$ cat src/rtl/io_timer_if.sv
// Bus view of the io_timer_irq register window: CPU-side access signals plus
// the registered read data and the two interrupt levels returned to the CPU.
interface io_timer_if;
  logic       cs;
  logic [2:0] addr;
  logic [7:0] data_i;
  logic       write;
  logic       ready;
  logic [7:0] data_o;
  logic       irq;
  logic       nmi;

  modport master (
    output cs, addr, data_i, write, ready,
    input  data_o, irq, nmi
  );

  modport slave (
    input  cs, addr, data_i, write, ready,
    output data_o, irq, nmi
  );
endinterface

$ cat src/rtl/io_timer_irq.sv
// Interval timer with prescaler, auto-reload and a software interrupt bit,
// mapped as an 8-byte register window driving the CPU irq/nmi levels.
module io_timer_irq #(
  parameter logic [7:0] PRESCALE_RESET = 8'h00
) (
  input  logic        clk,
  input  logic        reset,
  io_timer_if.slave   bus
);

  localparam logic [2:0] A_CTRL  = 3'd0;
  localparam logic [2:0] A_STAT  = 3'd1;
  localparam logic [2:0] A_LLO   = 3'd2;
  localparam logic [2:0] A_LHI   = 3'd3;
  localparam logic [2:0] A_CLO   = 3'd4;
  localparam logic [2:0] A_CHI   = 3'd5;
  localparam logic [2:0] A_PRE   = 3'd6;
  localparam logic [2:0] A_SOFT  = 3'd7;

  logic        en, ar, ien, nsel;
  logic        tf, sp;
  logic [15:0] latch;
  logic [15:0] cnt;
  logic [7:0]  pc;
  logic [7:0]  presc;
  logic [7:0]  snap;
  logic [7:0]  data_o_q;

  logic        acc, wr_acc, rd_acc;
  logic        wr_ctrl, wr_stat, wr_llo, wr_lhi, wr_pre, wr_soft;
  logic        run;
  logic        en_nx;
  logic        tf_set;
  logic [15:0] cnt_nx;
  logic [7:0]  pc_nx;
  logic [7:0]  rd_val;

  assign acc     = bus.cs & bus.ready;
  assign wr_acc  = acc & bus.write;
  assign rd_acc  = acc & ~bus.write;
  assign wr_ctrl = wr_acc && (bus.addr == A_CTRL);
  assign wr_stat = wr_acc && (bus.addr == A_STAT);
  assign wr_llo  = wr_acc && (bus.addr == A_LLO);
  assign wr_lhi  = wr_acc && (bus.addr == A_LHI);
  assign wr_pre  = wr_acc && (bus.addr == A_PRE);
  assign wr_soft = wr_acc && (bus.addr == A_SOFT);

  // A CTRL write that clears EN freezes pc/cnt on that very edge.
  assign run = en & ~(wr_ctrl & ~bus.data_i[0]);

  always_comb begin
    en_nx  = en;
    tf_set = 1'b0;
    cnt_nx = cnt;
    pc_nx  = pc;
    if (wr_ctrl) en_nx = bus.data_i[0];
    if (wr_ctrl && bus.data_i[0] && !en) begin
      cnt_nx = latch;
      pc_nx  = presc;
    end else if (run) begin
      if (pc == 8'd0) begin
        pc_nx = presc;
        if (cnt == 16'd0) begin
          tf_set = 1'b1;
          if (ar) cnt_nx = latch;
          else if (!wr_ctrl) en_nx = 1'b0;
        end else begin
          cnt_nx = cnt - 16'd1;
        end
      end else begin
        pc_nx = pc - 8'd1;
      end
    end else if (wr_lhi && !en) begin
      cnt_nx = {bus.data_i, latch[7:0]};
    end
  end

  always_comb begin
    rd_val = 8'h00;
    case (bus.addr)
      A_CTRL:  rd_val = {4'b0000, nsel, ien, ar, en};
      A_STAT:  rd_val = {6'b000000, sp, tf};
      A_LLO:   rd_val = latch[7:0];
      A_LHI:   rd_val = latch[15:8];
      A_CLO:   rd_val = cnt[7:0];
      A_CHI:   rd_val = snap;
      A_PRE:   rd_val = presc;
      default: rd_val = 8'h00;
    endcase
  end

  always_ff @(posedge clk) begin
    if (reset) begin
      en       <= 1'b0;
      ar       <= 1'b0;
      ien      <= 1'b0;
      nsel     <= 1'b0;
      tf       <= 1'b0;
      sp       <= 1'b0;
      latch    <= 16'h0000;
      cnt      <= 16'h0000;
      pc       <= 8'h00;
      presc    <= PRESCALE_RESET;
      snap     <= 8'h00;
      data_o_q <= 8'h00;
    end else begin
      en  <= en_nx;
      cnt <= cnt_nx;
      pc  <= pc_nx;
      if (wr_ctrl) {nsel, ien, ar} <= bus.data_i[3:1];
      // Expiry beats a simultaneous W1C so no interrupt is ever lost.
      tf <= tf_set | (tf & ~(wr_stat & bus.data_i[0]));
      sp <= (sp & ~(wr_stat & bus.data_i[1])) | (wr_soft & bus.data_i[0]);
      if (wr_llo) latch[7:0]  <= bus.data_i;
      if (wr_lhi) latch[15:8] <= bus.data_i;
      if (wr_pre) presc       <= bus.data_i;
      if (rd_acc && (bus.addr == A_CLO)) snap <= cnt[15:8];
      if (rd_acc) data_o_q <= rd_val;
    end
  end

  assign bus.data_o = data_o_q;
  assign bus.irq    = (tf & ien & ~nsel) | sp;
  assign bus.nmi    = tf & ien & nsel;

endmodule

$ cat src/flat_wrapper.sv
// flat-port wrapper written by rule: the top's interface ports become plain ports
module io_timer_irq_flat 
#(
  parameter logic [7:0] PRESCALE_RESET = 8'h00
)
  (clk, reset, bus_cs, bus_addr, bus_data_i, bus_write, bus_ready, bus_data_o, bus_irq, bus_nmi);
  io_timer_if bus_i ();
  input  logic clk;
  input  logic reset;
  input wire logic [$bits(bus_i.cs)-1:0] bus_cs;
  input wire logic [$bits(bus_i.addr)-1:0] bus_addr;
  input wire logic [$bits(bus_i.data_i)-1:0] bus_data_i;
  input wire logic [$bits(bus_i.write)-1:0] bus_write;
  input wire logic [$bits(bus_i.ready)-1:0] bus_ready;
  output wire logic [$bits(bus_i.data_o)-1:0] bus_data_o;
  output wire logic [$bits(bus_i.irq)-1:0] bus_irq;
  output wire logic [$bits(bus_i.nmi)-1:0] bus_nmi;
  assign bus_i.cs = bus_cs;
  assign bus_i.addr = bus_addr;
  assign bus_i.data_i = bus_data_i;
  assign bus_i.write = bus_write;
  assign bus_i.ready = bus_ready;
  assign bus_data_o = bus_i.data_o;
  assign bus_irq = bus_i.irq;
  assign bus_nmi = bus_i.nmi;
  io_timer_irq #(.PRESCALE_RESET(PRESCALE_RESET)) u_core (.clk(clk), .reset(reset), .bus(bus_i));
endmodule
$ cat config.mk
export PLATFORM = ihp-sg13g2
export DESIGN_NAME = io_timer_irq_flat
export DESIGN_NICKNAME = d
export VERILOG_FILES = /design/src/rtl/io_timer_if.sv /design/src/rtl/io_timer_irq.sv /design/src/flat_wrapper.sv
export SDC_FILE = /design/constraint.sdc
export NUM_CORES = 1
export LEC_CHECK = 0
export BUFFER_PORTS_ARGS = -buffer_cell sg13g2_buf_2
export CAP_MARGIN = 10
export CORE_MARGIN = 24
export CORE_UTILIZATION = 40
export DETAILED_ROUTE_END_ITERATION = 8
export PLACE_DENSITY = 0.65
export REMOVE_ABC_BUFFERS = 1
export SLEW_MARGIN = 10
export SYNTH_ARGS = -nofsm -noshare
export SYNTH_HDL_FRONTEND = slang
export SYNTH_SLANG_ARGS = --single-unit
$ cat constraint.sdc
create_clock -name clk -period 2 [get_ports clk]
set_input_delay 0.3 -clock clk [delete_from_list [all_inputs] [get_ports clk]]
set_output_delay 0.3 -clock clk [all_outputs]
set_load 0.01 [all_outputs]
$ cat ihp-sg13g2_excerpts/config.mk
# Some lines of ihp-sg13g2/config.mk
# A value set with ?= is a default, which the design's own settings replace.
export DONT_USE_CELLS += \
sg13g2_lgcp_1 \
sg13g2_sighold \
sg13g2_slgcp_1 \
sg13g2_dfrbp_2
export IO_PLACER_V ?= Metal2
export IO_PLACER_H ?= Metal3
export CORE_MARGIN ?= 17.5
export PLACE_DENSITY ?= 0.65
export MIN_ROUTING_LAYER    ?= Metal2
export MAX_ROUTING_LAYER    ?= Metal5
$ cat ihp-sg13g2_excerpts/tech.lef
# Some lines of ihp-sg13g2/lef/sg13g2_tech.lef
LAYER Metal1
  TYPE ROUTING ;
  DIRECTION HORIZONTAL ;
  PITCH 0.42 ;
  WIDTH 0.16 ;
END Metal1
LAYER Metal2
  TYPE ROUTING ;
  DIRECTION VERTICAL ;
  PITCH 0.48 ;
  WIDTH 0.20 ;
END Metal2
LAYER Metal3
  TYPE ROUTING ;
  DIRECTION HORIZONTAL ;
  PITCH 0.42 ;
  WIDTH 0.20 ;
END Metal3
LAYER Metal4
  TYPE ROUTING ;
  DIRECTION VERTICAL ;
  PITCH 0.48 ;
  WIDTH 0.20 ;
END Metal4
LAYER Metal5
  TYPE ROUTING ;
  DIRECTION HORIZONTAL ;
  PITCH 0.42 ;
  WIDTH 0.20 ;
END Metal5
# Some lines of ihp-sg13g2/lef/sg13g2_stdcell.lef
SITE CoreSite
  CLASS CORE ;
  SIZE 0.48 BY 3.78 ;
END CoreSite
$ cat ihp-sg13g2_excerpts/setRC.tcl
# Some lines of ihp-sg13g2/setRC.tcl
# kohm/um and pF/um, for estimates until the routed wires are extracted.
set_layer_rc -layer Metal2 -resistance 2.53519E-03 -capacitance 1.69121E-04
set_layer_rc -layer Metal3 -resistance 1.54329E-03 -capacitance 1.82832E-04
set_layer_rc -layer Metal4 -resistance 6.31424E-04 -capacitance 1.66454E-04
set_layer_rc -layer Metal5 -resistance 6.84051E-04 -capacitance 8.57431E-05
set_wire_rc -signal -resistance 2.07259E-03 -capacitance 1.73072E-04
set_wire_rc -clock -resistance 2.48603E-03 -capacitance 1.44812E-04
$ cat ihp-sg13g2_excerpts/cells.lib
/* Parts of the Liberty data used for synthesis and timing (excerpt, values as in the source).
   Cells: for some kinds of gate, the type with the most instances after synthesis of run 1. Some
   cells of the worst setup path after synthesis of run 1 are included. Delay tables are given for
   some arcs of that path, cut to the rows and columns near its slews and loads. Where several
   tables fit an arc's edges, the slowest sets its delay; tables that set no delay on this path are
   left out. Further tables are examples, with their first few index points only. Everything else is
   left out. */
/* ihp-sg13g2/lib/sg13g2_stdcell_typ_1p20V_25C.lib */
library (sg13g2_stdcell_typ_1p20V_25C) {
  delay_model : table_lookup;
  capacitive_load_unit (1,pf);
  leakage_power_unit : "1pW";
  time_unit : "1ns";
  voltage_unit : "1V";
  nom_temperature : 25;
  nom_voltage : 1.2;
  operating_conditions (sg13g2_stdcell_typ_1p20V_25C) {
    process : 1;
    temperature : 25;
    voltage : 1.2;
  }
  power_lut_template (POWER_7x7ds1) {
    variable_1 : input_transition_time;
    variable_2 : total_output_net_capacitance;
  }
  lu_table_template (TIMING_DELAY_7x7ds1) {
    variable_1 : input_net_transition;
    variable_2 : total_output_net_capacitance;
  }
  power_lut_template (passive_POWER_7x1ds1) {
    variable_1 : input_transition_time;
  }
  cell (sg13g2_a21oi_1) {
    area : 9.072;
    cell_leakage_power : 114.477;
    pin (Y) {
      direction : "output";
      function : "!((A1*A2)+B1)";
    }
    pin (A1) {
      direction : "input";
      capacitance : 0.00301392;
    }
    pin (A2) {
      direction : "input";
      capacitance : 0.00304949;
    }
    pin (B1) {
      direction : "input";
      capacitance : 0.00287829;
    }
  }
  cell (sg13g2_a221oi_1) {
    area : 14.5152;
    pin (Y) {
      direction : "output";
      function : "!((A1*A2)+(B1*B2)+C1)";
      timing () {
        related_pin : "A2";
        timing_sense : negative_unate;
        timing_type : combinational;
        when : "(A1 * !B1 * !B2 * !C1)";
        cell_fall (TIMING_DELAY_7x7ds1) {
          index_1 ("0.0966, 0.174, 0.3294, 0.6408");
          index_2 ("0.001, 0.0234");
          values ( \
            "0.0883934, 0.192661", \
            "0.112074, 0.226075", \
            "0.147756, 0.282244", \
            "0.198737, 0.371859" \
          );
        }
      }
    }
    pin (A1) {
      direction : "input";
      capacitance : 0.00296655;
    }
    pin (A2) {
      direction : "input";
      capacitance : 0.00300247;
    }
    pin (B1) {
      direction : "input";
      capacitance : 0.00292453;
    }
    pin (B2) {
      direction : "input";
      capacitance : 0.00302059;
    }
    pin (C1) {
      direction : "input";
      capacitance : 0.0028559;
    }
  }
  cell (sg13g2_buf_2) {
    area : 9.072;
    pin (X) {
      direction : "output";
      function : "A";
      timing () {
        related_pin : "A";
        timing_sense : positive_unate;
        timing_type : combinational;
        cell_fall (TIMING_DELAY_7x7ds1) {
          index_1 ("0.0186, 0.0966");
          index_2 ("0.001, 0.0468, 0.078");
          values ( \
            "0.0610477, 0.122568, 0.157706", \
            "0.0973287, 0.160149, 0.195372" \
          );
        }
      }
    }
    pin (A) {
      direction : "input";
      capacitance : 0.00261926;
    }
  }
  cell (sg13g2_dfrbpq_1) {
    area : 48.9888;
    cell_leakage_power : 510.516;
    pin (Q) {
      direction : "output";
      function : "IQ";
    }
    pin (CLK) {
      direction : "input";
      capacitance : 0.00276968;
      internal_power () {
        rise_power (passive_POWER_7x1ds1) {
          index_1 ("0.0186, 0.0966, 0.174");
          values ( \
            "0.0110468, 0.0106605, 0.0106869" \
          );
        }
      }
    }
    pin (D) {
      direction : "input";
      capacitance : 0.00141962;
    }
    pin (RESET_B) {
      direction : "input";
      capacitance : 0.00508666;
    }
    ff (IQ,IQN) {
      clear : "RESET_B'";
      clocked_on : "CLK";
      next_state : "D";
    }
  }
  cell (sg13g2_nand2_1) {
    area : 7.2576;
    cell_leakage_power : 81.2456;
    pin (Y) {
      direction : "output";
      function : "!(A*B)";
      internal_power () {
        related_pin : "B";
        rise_power (POWER_7x7ds1) {
          index_1 ("0.0186, 0.0966");
          index_2 ("0.001, 0.0234, 0.039");
          values ( \
            "0.00191815, 0.00206323, 0.00203896", \
            "0.00176814, 0.00192937, 0.00193448" \
          );
        }
      }
    }
    pin (A) {
      direction : "input";
      capacitance : 0.00288593;
    }
    pin (B) {
      direction : "input";
      capacitance : 0.00297812;
    }
  }
  cell (sg13g2_nand4_1) {
    area : 10.8864;
    pin (Y) {
      direction : "output";
      function : "!(A*B*C*D)";
      timing () {
        related_pin : "D";
        timing_sense : negative_unate;
        timing_type : combinational;
        cell_fall (TIMING_DELAY_7x7ds1) {
          index_1 ("0.0186, 0.0966");
          index_2 ("0.001, 0.0234");
          values ( \
            "0.0829563, 0.26089", \
            "0.108794, 0.289985" \
          );
        }
      }
    }
    pin (A) {
      direction : "input";
      capacitance : 0.00287103;
    }
    pin (B) {
      direction : "input";
      capacitance : 0.00301034;
    }
    pin (C) {
      direction : "input";
      capacitance : 0.00302907;
    }
    pin (D) {
      direction : "input";
      capacitance : 0.00299934;
    }
  }
  cell (sg13g2_nor3_2) {
    area : 16.3296;
    pin (Y) {
      direction : "output";
      function : "!(A+B+C)";
      timing () {
        related_pin : "C";
        timing_sense : negative_unate;
        timing_type : combinational;
        cell_rise (TIMING_DELAY_7x7ds1) {
          index_1 ("0.0186, 0.0966, 0.174");
          index_2 ("0.001, 0.0468");
          values ( \
            "0.0462979, 0.253526", \
            "0.0695274, 0.282839", \
            "0.0837911, 0.313448" \
          );
        }
      }
    }
    pin (A) {
      direction : "input";
      capacitance : 0.00575969;
    }
    pin (B) {
      direction : "input";
      capacitance : 0.0057518;
    }
    pin (C) {
      direction : "input";
      capacitance : 0.00557185;
    }
  }
  cell (sg13g2_or2_1) {
    area : 9.072;
    pin (X) {
      direction : "output";
      function : "(A+B)";
      timing () {
        related_pin : "A";
        timing_sense : positive_unate;
        timing_type : combinational;
        cell_fall (TIMING_DELAY_7x7ds1) {
          index_1 ("0.0186, 0.0966");
          index_2 ("0.001, 0.0234");
          values ( \
            "0.0927283, 0.157376", \
            "0.122088, 0.187558" \
          );
        }
      }
    }
    pin (A) {
      direction : "input";
      capacitance : 0.00246875;
    }
    pin (B) {
      direction : "input";
      capacitance : 0.00229712;
    }
  }
}
# Cells and area after synthesis of run 1, for the excerpt's cell types
# synth_cells_by_type
lib_cell	count	total_area_um2
nand2_1	96	696.7
dfrbpq_1	70	3429.2
a21oi_1	67	607.8
a221oi_1	14	203.2
buf_2	11	99.8
nand4_1	8	87.1
or2_1	7	63.5
nor3_2	1	16.3
other types (27)	264	2755.5
all cells	538	7959.2

# Cell delays on the worst setup path before layout of run 1
# OpenSTA, ideal clock, no wires.
# synth_path_start
kind	input -> register
input_arrival_ns	0.3000
# synth_arcs
lib_cell	arc	edge_in_out	input_transition_ns	load_cap_pF	arc_delay_ns
buf_4	A->X	fall->fall	0.0000	0.0246	0.0698
or2_1	A->X	fall->fall	0.0330	0.0026	0.1027
buf_2	A->X	fall->fall	0.0270	0.0169	0.0864
nor3_2	C->Y	fall->rise	0.0390	0.0250	0.1618
a221oi_1	A2->Y	rise->fall	0.1914	0.0026	0.1243
buf_2	A->X	fall->fall	0.0838	0.0294	0.1302
buf_4	A->X	fall->fall	0.0581	0.0324	0.1034
mux2_1	S->X	fall->rise	0.0403	0.0031	0.1314
nand4_1	D->Y	rise->fall	0.0378	0.0031	0.1062
o21ai_1	B1->Y	fall->rise	0.0872	0.0014	0.0489
# synth_path_end
t_arrival_ns	1.3651
required_time_ns	1.8730
path_slack_ns	0.5080

==> results.py, run 1 <==
metrics = {
    "placement": {
        "gp_congestion": 0.558,
        "hpwlAfterDp_um": 14600,
        "io_buffers": 25,
    },
    "global_route": {
        "grt_max_degree": 17,
        "grt_pass1_wl_um": 28500,
        "grt_pass1_vias": 4184,
        "globalRouteOverflowTotal": 0,
        "antenna_found_initial": 0,
        "track_usage_pct": 7.02,
    },
    "synth": {
        "netlist_instances": 538,
        "syn_area_um2": 7960,
        "synth_seq_cells": 70,
        "synthFlopType": "dfrbpq_1",
        "synthDistinctLibCells": 35,
        "synth-seq-area-share_pct": 43.1,
        "yosys_warnings": 1,
        "synth_area_per_cell_um2": 14.8,
    },
    "critical_path": {
        "slowest_stage": "nor4_1",
        "crit_type": "flop to flop",
        "crit_family": "simple AND/OR/NAND/NOR gates",
        "worstPathRequired_ns": 2.16,
        "cpPeakStageDelay_ns": 0.36,
        "rr_endpoint": "u_core.cnt[7]",
        "arrival_ns": 1.88,
        "regToRegSetupSlack_ns": 0.29,
        "startpoint": "u_core.cnt[10]",
        "path_max_fanout": 6,
        "cp_cell_sequence": "nor4_1 > nand2_2 > or4_1 > a21oi_2 > buf_1 > nor3_1 > o21ai_1",
        "startpoint_type": "flop",
        "cp-end-kind": "flop",
        "crit_buf_inv": 1,
        "reg2reg_from": "u_core.cnt[10]",
        "rr_worst_depth": 7,
    },
    "routing": {
        "route.detailed.drc": 0,
        "drt-metal2-wl_um": 8930,
        "drt.antenna.violating_nets": 0,
        "wire_per_inst_um": 27.4,
        "wl_metal4_um": 1230,
        "via_per_inst": 6.44,
        "dr.pass1.iters": 4,
        "first_iter_violations": 276,
        "top_layer": "Metal5",
        "dr_total_vias": 4305,
        "routed-wl-metal3_um": 8110,
        "drt-total-wl_um": 18300,
    },
    "timing": {
        "drv_fanout": 1,
        "post-route-min-period_ns": 1.71,
        "rsz0062_at_grt": "false",
        "setup-tns-final_ns": 0,
        "setup_viol": 0,
        "fin_worst_skew_ns": 0.00727,
        "fmax_ghz": 0.584,
        "worstMarginPinSlew_ns": 0.494,
        "drv_slew": 0,
        "slew_headroom_pct": 80.3,
        "fin_crit_sh_pct": 85.7,
        "hold_viol_final": 0,
    },
    "final_layout": {
        "insertedDiodeCount": 0,
        "area_delta_synth_final_pct": 19.3,
        "layout-drive-gt1-share_pct": 8.38,
        "fill_cells": 1156,
        "nNetsFinal": 676,
    },
    "floorplan": {
        "die_area_um2": 35700,
        "die_h_um": 189,
        "placeableCoreArea_um2": 19100,
        "taps": 0,
        "rows": 36,
        "start_util_pct": 41.6,
        "io_pins": 26,
        "die_width_um": 189,
    },
    "power_and_ir_drop": {
        "p_per_area_nw_per_um2": 401,
        "power_uw": 3810,
        "cellLeakagePower_uw": 0.641,
        "peakVddDrop_uv": 19200,
    },
    "clock_tree": {
        "cts.repair.resized": 0,
        "postCtsSetupRepairBufs": 0,
        "clockBufferDepth": 2,
        "clk_latency_ns": 0.30,
        "clk_pin_slew_ns": 0.03,
        "cts_buffers": 17,
        "cts_max_level": 4,
        "cts_tree": "done",
        "cts_hold_buf": 0,
        "cts_root_buf": "buf_8",
        "clock-sinks": 70,
    },
    "min_path": {
        "hold_end": "u_core.latch[4]",
        "min_path_type": "input pin to flop",
        "min_from": "bus_data_i[4]",
        "whs_path_depth": 3,
    },
    "flow_run": {
        "drv_cap": 0,
    },
    "run_status": {
        "status": "complete, but fails checks",
        "violations": "fanout limit",
    },
}
-- worst min-delay path, cell delays in order --
cell     delay (ns)
buf_2          0.08
nand2_1        0.04
a21oi_1        0.05
-- sequential cells by signal (all words and copies together), names as in the netlist --
register	flops
u_core.pc	8
u_core.bus.data_o	8
u_core.ar	1
u_core.en	1
u_core.snap	8
u_core.latch	16
u_core.ien	1
u_core.tf	1
u_core.cnt	16
u_core.presc	8
u_core.nsel	1
u_core.sp	1
-- cell usage in the layout (no fill, tap or decap), drive strengths merged, types with 16 or more instances in the layout --
| cell | count |
|---|---|
| nand3 | 19 |
| dfrbpq | 70 |
| tiehi | 70 |
| nor3 | 21 |
| mux2 | 16 |
| nand2 | 99 |
| nor2 | 30 |
| a21oi | 68 |
| buf | 94 |
| inv | 26 |
| o21ai | 41 |
-- worst max path at each step --
stage                     endpoint  depth (start not counted)
floorplan            u_core.cnt[0]                          6
global placement    u_core.cnt[11]                          9
detailed placement  u_core.cnt[15]                          8
CTS                 u_core.cnt[12]                          7
global route        u_core.cnt[14]                          7
finish               u_core.cnt[7]                          7
-- report_power, final --
part | internal, uW | switching, uW | total [uW]
logic | 59.9 | 117 | 177
registers | 1910 | 7.34 | 1920
clock network | 1210 | 505 | 1720
-- cell type report --
class                   count  area, um2  share of cell area (%)
repair buffers             77        621                    6.54
inverters                  16       87.1                   0.917
tie cells                  70        508                    5.35
clock buffers              17        749                    7.89
multi-input cells         408       4040                    42.6
clock inverters            10       54.4                   0.573
flip-flops and latches     70       3430                    36.1
-- synth_stat cells, types with 6 or more instances --
master	count	area (um2)
a221oi_1	14	203
nand3b_1	6	76.2
nand3_1	19	172
nor3_1	20	181
mux2_1	16	290
o21ai_1	41	372
and2_1	9	81.6
a21o_1	6	76.2
a22oi_1	15	163
inv_1	16	87.1
nor2_1	29	210
nand2b_1	13	118
nand2_1	96	697
or2_1	7	63.5
buf_4	6	87.1
buf_1	25	181
nand4_1	8	87.1
buf_2	11	99.8
dfrbpq_1	70	3430
nor2b_1	8	72.6
a21oi_1	67	608
nor4_1	8	87.1
-- logic make-up after synthesis --
kind of cell,count (synthesis),share of synthesized area [%]
compound gates,144,18.0
xor+xnor,1,0.182
buf+inv,59,6.02
flops,70,43.1
mux,20,5.56
other cells,1,0.0912
simple gates,243,27.0
-- stage by stage --
step	worst slack, ns	instance area (um2)	instances	hold WS, ns	utilization, %
after floorplan	0.0290	8070	564	0.271	-
after global placement	0.220	8690	641	0.288	45.4
after detailed placement	0.194	8690	641	0.290	45.4
after CTS	0.335	9490	668	0.213	49.6
after global routing	0.211	9490	668	0.213	49.6
final	0.287	9490	668	0.208	49.6
-- layer usage --
layer	up-vias	global-route usage, %
Metal3	198	10.9
Metal4	3	0.371
Metal5	-	0
Metal1	2142	-
Metal2	1962	17.7
Power figures use the tool's default switching activity.
==> inputs of run 2 (changes only) <==
Settings changed: BUFFER_PORTS_ARGS -buffer_cell sg13g2_buf_2 to not set, DONT_BUFFER_PORTS set to 1, HOLD_SLACK_MARGIN set to 0.08, PLACE_DENSITY 0.65 to 0.64.
Clock period 2 ns to 2.1 ns, I/O delays scaled along.
==> run 2 against run 1 <==
The run still ends with fanout limit unresolved. Total power shrank 5.9%. Critical path type unchanged. Clock power shrank 5%. Design area shrank 3.6%.
==> results.py, run 2 (same netlist as run 1, synthesis figures left out) <==
metrics = {
    "routing": {
        "drt-total-wl_um": 18600,
        "dr.pass1.iters": 5,
        "dr_total_vias": 4243,
        "wire_per_inst_um": 29.8,
        "drt.antenna.violating_nets": 0,
        "via_per_inst": 6.80,
        "route.detailed.drc": 0,
        "first_iter_violations": 290,
    },
    "timing": {
        "fin_worst_skew_ns": 0.0245,
        "rsz0062_at_grt": "false",
        "setup_ws_ns": 0.271,
        "drv_fanout": 1,
        "fmax_ghz": 0.547,
        "slew_headroom_pct": 76.4,
        "setup-tns-final_ns": 0,
        "worstMarginPinSlew_ns": 0.592,
        "setup_viol": 0,
        "post-route-min-period_ns": 1.83,
        "hold_viol_final": 0,
        "drv_slew": 0,
        "fin_crit_sh_pct": 87.1,
        "holdWs_ns": 0.0795,
    },
    "critical_path": {
        "rr_worst_depth": 7,
        "crit_type": "flop to flop",
        "rr_endpoint": "u_core.cnt[3]",
        "path_max_fanout": 8,
        "worstPathRequired_ns": 2.26,
        "startpoint_type": "flop",
        "arrival_ns": 1.99,
        "cp-end-kind": "flop",
        "reg2reg_from": "u_core.cnt[0]",
        "regToRegSetupSlack_ns": 0.27,
    },
    "placement": {
        "preCtsSetupSlack_ns": 0.351,
        "hpwlAfterDp_um": 13700,
        "io_buffers": 0,
        "placed_area_um2": 8280,
        "gp_congestion": 0.493,
    },
    "floorplan": {
        "die_area_um2": 35700,
        "io_pins": 26,
        "start_util_pct": 41.6,
        "taps": 0,
        "rows": 36,
        "die_width_um": 189,
        "placeableCoreArea_um2": 19100,
        "die_h_um": 189,
    },
    "clock_tree": {
        "clk_latency_ns": 0.31,
        "cts_max_level": 4,
        "clock-sinks": 70,
        "cts_tree": "done",
        "cts_buffers": 17,
        "cts.repair.resized": 0,
        "clockBufferDepth": 2,
        "cts_root_buf": "buf_8",
        "clk_pin_slew_ns": 0.03,
    },
    "global_route": {
        "use_metal2_pct": 17.5,
        "use_metal4_pct": 0.124,
        "metal3_usage_pct": 11.4,
        "busiest_layer": "Metal2",
        "grt_pass1_wl_um": 28800,
        "grt_pass1_vias": 4019,
        "track_usage_pct": 7.10,
        "grt_max_degree": 68,
        "antenna_found_initial": 0,
        "globalRouteOverflowTotal": 0,
    },
    "min_path": {
        "min_from": "reset",
        "min_path_type": "input pin to flop",
        "whs_path_depth": 1,
        "hold_end": "u_core.cnt[8]",
    },
    "power_and_ir_drop": {
        "cellLeakagePower_uw": 0.666,
        "peakVddDrop_uv": 6570,
        "p_per_area_nw_per_um2": 392,
    },
    "run_status": {
        "status": "complete, but fails checks",
        "violations": "fanout limit",
    },
    "final_layout": {
        "final_common_cell": "nand2_1",
        "layout-drive-gt1-share_pct": 4.65,
        "area_delta_synth_final_pct": 15.0,
        "final_cell_area_um2": 9150,
        "layout_common_cells": "96 x nand2_1, 70 x dfrbpq_1, 70 x tiehi",
        "nNetsFinal": 632,
        "largestRegisters": "u_core.cnt x16, u_core.latch x16",
        "insertedDiodeCount": 0,
    },
    "flow_run": {
        "drv_cap": 0,
    },
}
[run 2: worst max-delay path by stage]
stage,to,startpoint,cells after the start,slack [ns]
final,u_core.cnt[3],u_core.cnt[0],7,0.27
after global placement,u_core.cnt[3],bus_write,7,0.40
after global routing,u_core.cnt[3],u_core.cnt[0],7,0.18
after detailed placement,u_core.cnt[3],u_core.cnt[0],7,0.35
after CTS,u_core.cnt[3],u_core.cnt[0],7,0.31
after floorplan,u_core.cnt[0],bus_write,6,0.11
[run 2: what timing repair did]
item | in CTS | in global routing
endpoints found under the hold margin | 0 | 8
setup buffers | 0 | 0
hold buffers | 0 | 4
[run 2: where the power goes]
| group | total, uW | switching, uW | internal, uW |
|---|---|---|---|
| Sequential | 1830 | 8.32 | 1820 |
| Combinational | 123 | 77.1 | 46.2 |
| Clock | 1640 | 481 | 1150 |
[run 2: layout make-up]
type / instances / area (um2)
sequential: 70 / 3430
inverter: 16 / 87.1
timing repair buffer: 33 / 278
clock inverter: 10 / 54.4
fill: 1133 / 9990
clock buffer: 17 / 749
tie: 70 / 508
multi-input combinational: 408 / 4040
[run 2: layer usage]
| metal | routed length [um] | vias up |
|---|---|---|
| Metal5 | 12 | - |
| Metal4 | 1090 | 6 |
| Metal3 | 8430 | 191 |
| Metal2 | 9080 | 1985 |
| Metal1 | - | 2061 |
[run 2: through the flow]
step | total power (uW) | util, % | instances
CTS | 3600 | 47.5 | 620
global route | 3700 | 47.8 | 624
detailed placement | 1960 | 43.3 | 593
floorplan | 1930 | - | 564
finish | 3590 | 47.8 | 624
global placement | 1950 | 43.3 | 593
[run 2: worst max-delay path, cell delays in order (launching register included)]
cell	delay [ns]
dfrbpq_1	0.25
nor4_2	0.26
nand3_1	0.26
or4_1	0.29
a21o_1	0.24
buf_1	0.17
a21o_1	0.14
a21oi_1	0.10
==> inputs of run 3 (changes only) <==
Settings changed: MAX_ROUTING_LAYER set to Metal4.
==> run 3 against run 2 <==
Clock-buffer cell count unchanged. Sequential share of layout area is the same. Critical path depth unchanged. Utilization stayed put. Register-to-register slack worse by 0.02 ns. Sequential cell count did not move. Clock power is essentially flat. Total power hardly changed. Non-clock buffer count did not move. Via count shrank 0.47%. Maximum frequency decreased by 0.96%. Largest power group unchanged. The flow still finishes with violations (fanout limit). Largest cell class unchanged. Wire length is 0.21% lower.
==> results.py, run 3 (same netlist as run 1, synthesis figures left out) <==
metrics = {
    "floorplan": {
        "die_width_um": 189,
        "start_util_pct": 41.6,
        "rows": 36,
        "taps": 0,
        "io_pins": 26,
        "die_area_um2": 35700,
        "die_h_um": 189,
        "placeableCoreArea_um2": 19100,
    },
    "final_layout": {
        "layout_common_cells": "96 x nand2_1, 70 x dfrbpq_1, 70 x tiehi",
        "insertedDiodeCount": 0,
        "final_cell_area_um2": 9150,
        "final_common_cell": "nand2_1",
        "fill_cells": 1133,
        "layout-drive-gt1-share_pct": 4.65,
        "multiInputGateArea_um2": 4040,
        "nNetsFinal": 632,
        "seqCellArea_um2": 3430,
        "largestRegisters": "u_core.cnt x16, u_core.latch x16",
        "area_delta_synth_final_pct": 15.0,
    },
    "routing": {
        "via_per_inst": 6.77,
        "dr_total_vias": 4223,
        "first_iter_violations": 297,
        "wl_metal4_um": 1070,
        "dr.pass1.iters": 5,
        "routed-wl-metal3_um": 8470,
        "drt-total-wl_um": 18600,
        "drt-metal2-wl_um": 9040,
        "route.detailed.drc": 0,
        "wire_per_inst_um": 29.8,
        "drt.antenna.violating_nets": 0,
    },
    "critical_path": {
        "startpoint": "u_core.cnt[0]",
        "crit_type": "flop to flop",
        "cpPeakStageDelay_ns": 0.29,
        "crit_family": "simple AND/OR/NAND/NOR gates",
        "arrival_ns": 2.01,
        "path_max_fanout": 8,
        "crit_buf_inv": 1,
        "rr_endpoint": "u_core.cnt[3]",
        "regToRegSetupSlack_ns": 0.25,
        "cp-end-kind": "flop",
        "worstPathRequired_ns": 2.27,
        "cp_cell_sequence": "nor4_2 > nand3_1 > or4_1 > a21o_1 > buf_1 > a21o_1 > a21oi_1",
        "critical_path_cell_count": 7,
        "crit_top_cell": "a21o_1",
        "slowest_stage": "or4_1",
        "startpoint_type": "flop",
        "rr_worst_depth": 7,
        "reg2reg_from": "u_core.cnt[0]",
    },
    "placement": {
        "hpwlAfterDp_um": 13700,
        "gp_congestion": 0.609,
        "io_buffers": 0,
        "placed_area_um2": 8280,
        "preCtsSetupSlack_ns": 0.351,
    },
    "run_status": {
        "status": "complete, but fails checks",
        "violations": "fanout limit",
    },
    "clock_tree": {
        "cts_buffers": 17,
        "clock-sinks": 70,
        "postCtsSetupRepairBufs": 0,
        "clk_latency_ns": 0.31,
        "cts_max_level": 4,
        "clk_pin_slew_ns": 0.03,
        "cts_tree": "done",
        "clockBufferDepth": 2,
        "cts.repair.resized": 0,
        "cts_hold_buf": 0,
        "cts_root_buf": "buf_8",
    },
    "min_path": {
        "min_from": "reset",
        "whs_path_depth": 1,
        "min_path_type": "input pin to flop",
        "hold_end": "u_core.cnt[8]",
    },
    "global_route": {
        "grt_pass1_wl_um": 28800,
        "globalRouteOverflowTotal": 0,
        "grt_max_degree": 68,
        "track_usage_pct": 9.84,
        "antenna_found_initial": 0,
        "grt_pass1_vias": 4034,
    },
    "timing": {
        "drv_slew": 0,
        "fin_worst_skew_ns": 0.0271,
        "drv_fanout": 1,
        "setup_viol": 0,
        "post-route-min-period_ns": 1.85,
        "worstMarginPinSlew_ns": 0.624,
        "fmax_ghz": 0.541,
        "fin_crit_sh_pct": 87.9,
        "rsz0062_at_grt": "false",
        "hold_viol_final": 0,
        "setup_ws_ns": 0.253,
        "setup-tns-final_ns": 0,
        "slew_headroom_pct": 75.1,
    },
    "power_and_ir_drop": {
        "p_per_area_nw_per_um2": 392,
        "peakVddDrop_uv": 6610,
        "cellLeakagePower_uw": 0.666,
    },
    "flow_run": {
        "drv_cap": 0,
    },
}
[run 3: cell counts in the layout (fill, tap and decap cells not counted)]
No cell type changed its count.
[run 3: worst register-to-register path, delay by kind of cell (launching register included)]
kind | cells | stage delay, ns
and+or+nand+nor | 3 | 0.83
AOI/OAI and AO/OA | 3 | 0.48
DFF | 1 | 0.24
buffers and inverters | 1 | 0.17
[run 3: cell type report]
type	instances	area share (%)
clock buffers	17	8.19
inverters	16	0.952
multi-input cells	408	44.2
clock inverters	10	0.595
repair buffers	33	3.03
flip-flops and latches	70	37.5
tie cells	70	5.55
[run 3: power by group]
part           total [uW]  switching (uW)  internal, uW
registers            1830            8.24          1820
logic                 123            77.0          46.2
clock network        1640             484          1150
[run 3: how the worst max path moves through the flow]
stage,endpoint,slack (ns)
2_1_floorplan,u_core.cnt[0],0.11
3_3_place_gp,u_core.cnt[3],0.40
3_5_place_dp,u_core.cnt[3],0.35
4_1_cts,u_core.cnt[3],0.31
5_1_grt,u_core.cnt[3],0.18
6_report,u_core.cnt[3],0.25
[run 3: metal layers]
| metal | vias to the layer above | track usage (%) | share of wire (%) |
|---|---|---|---|
| Metal1 | 2065 | - | - |
| Metal2 | 1976 | 17.5 | 49 |
| Metal3 | 182 | 11.4 | 46 |
| Metal4 | 0 | 0.124 | 5.8 |
| Metal5 | - | - | 0 |
[run 3: stage by stage]
stage	instances	utilization, %	hold slack (ns)	total power, uW
after floorplan	564	-	0.271	1930
after global placement	593	43.3	0.289	1950
after detailed placement	593	43.3	0.295	1960
after CTS	620	47.5	0.0936	3600
after global routing	624	47.8	0.0820	3700
final	624	47.8	0.0760	3590
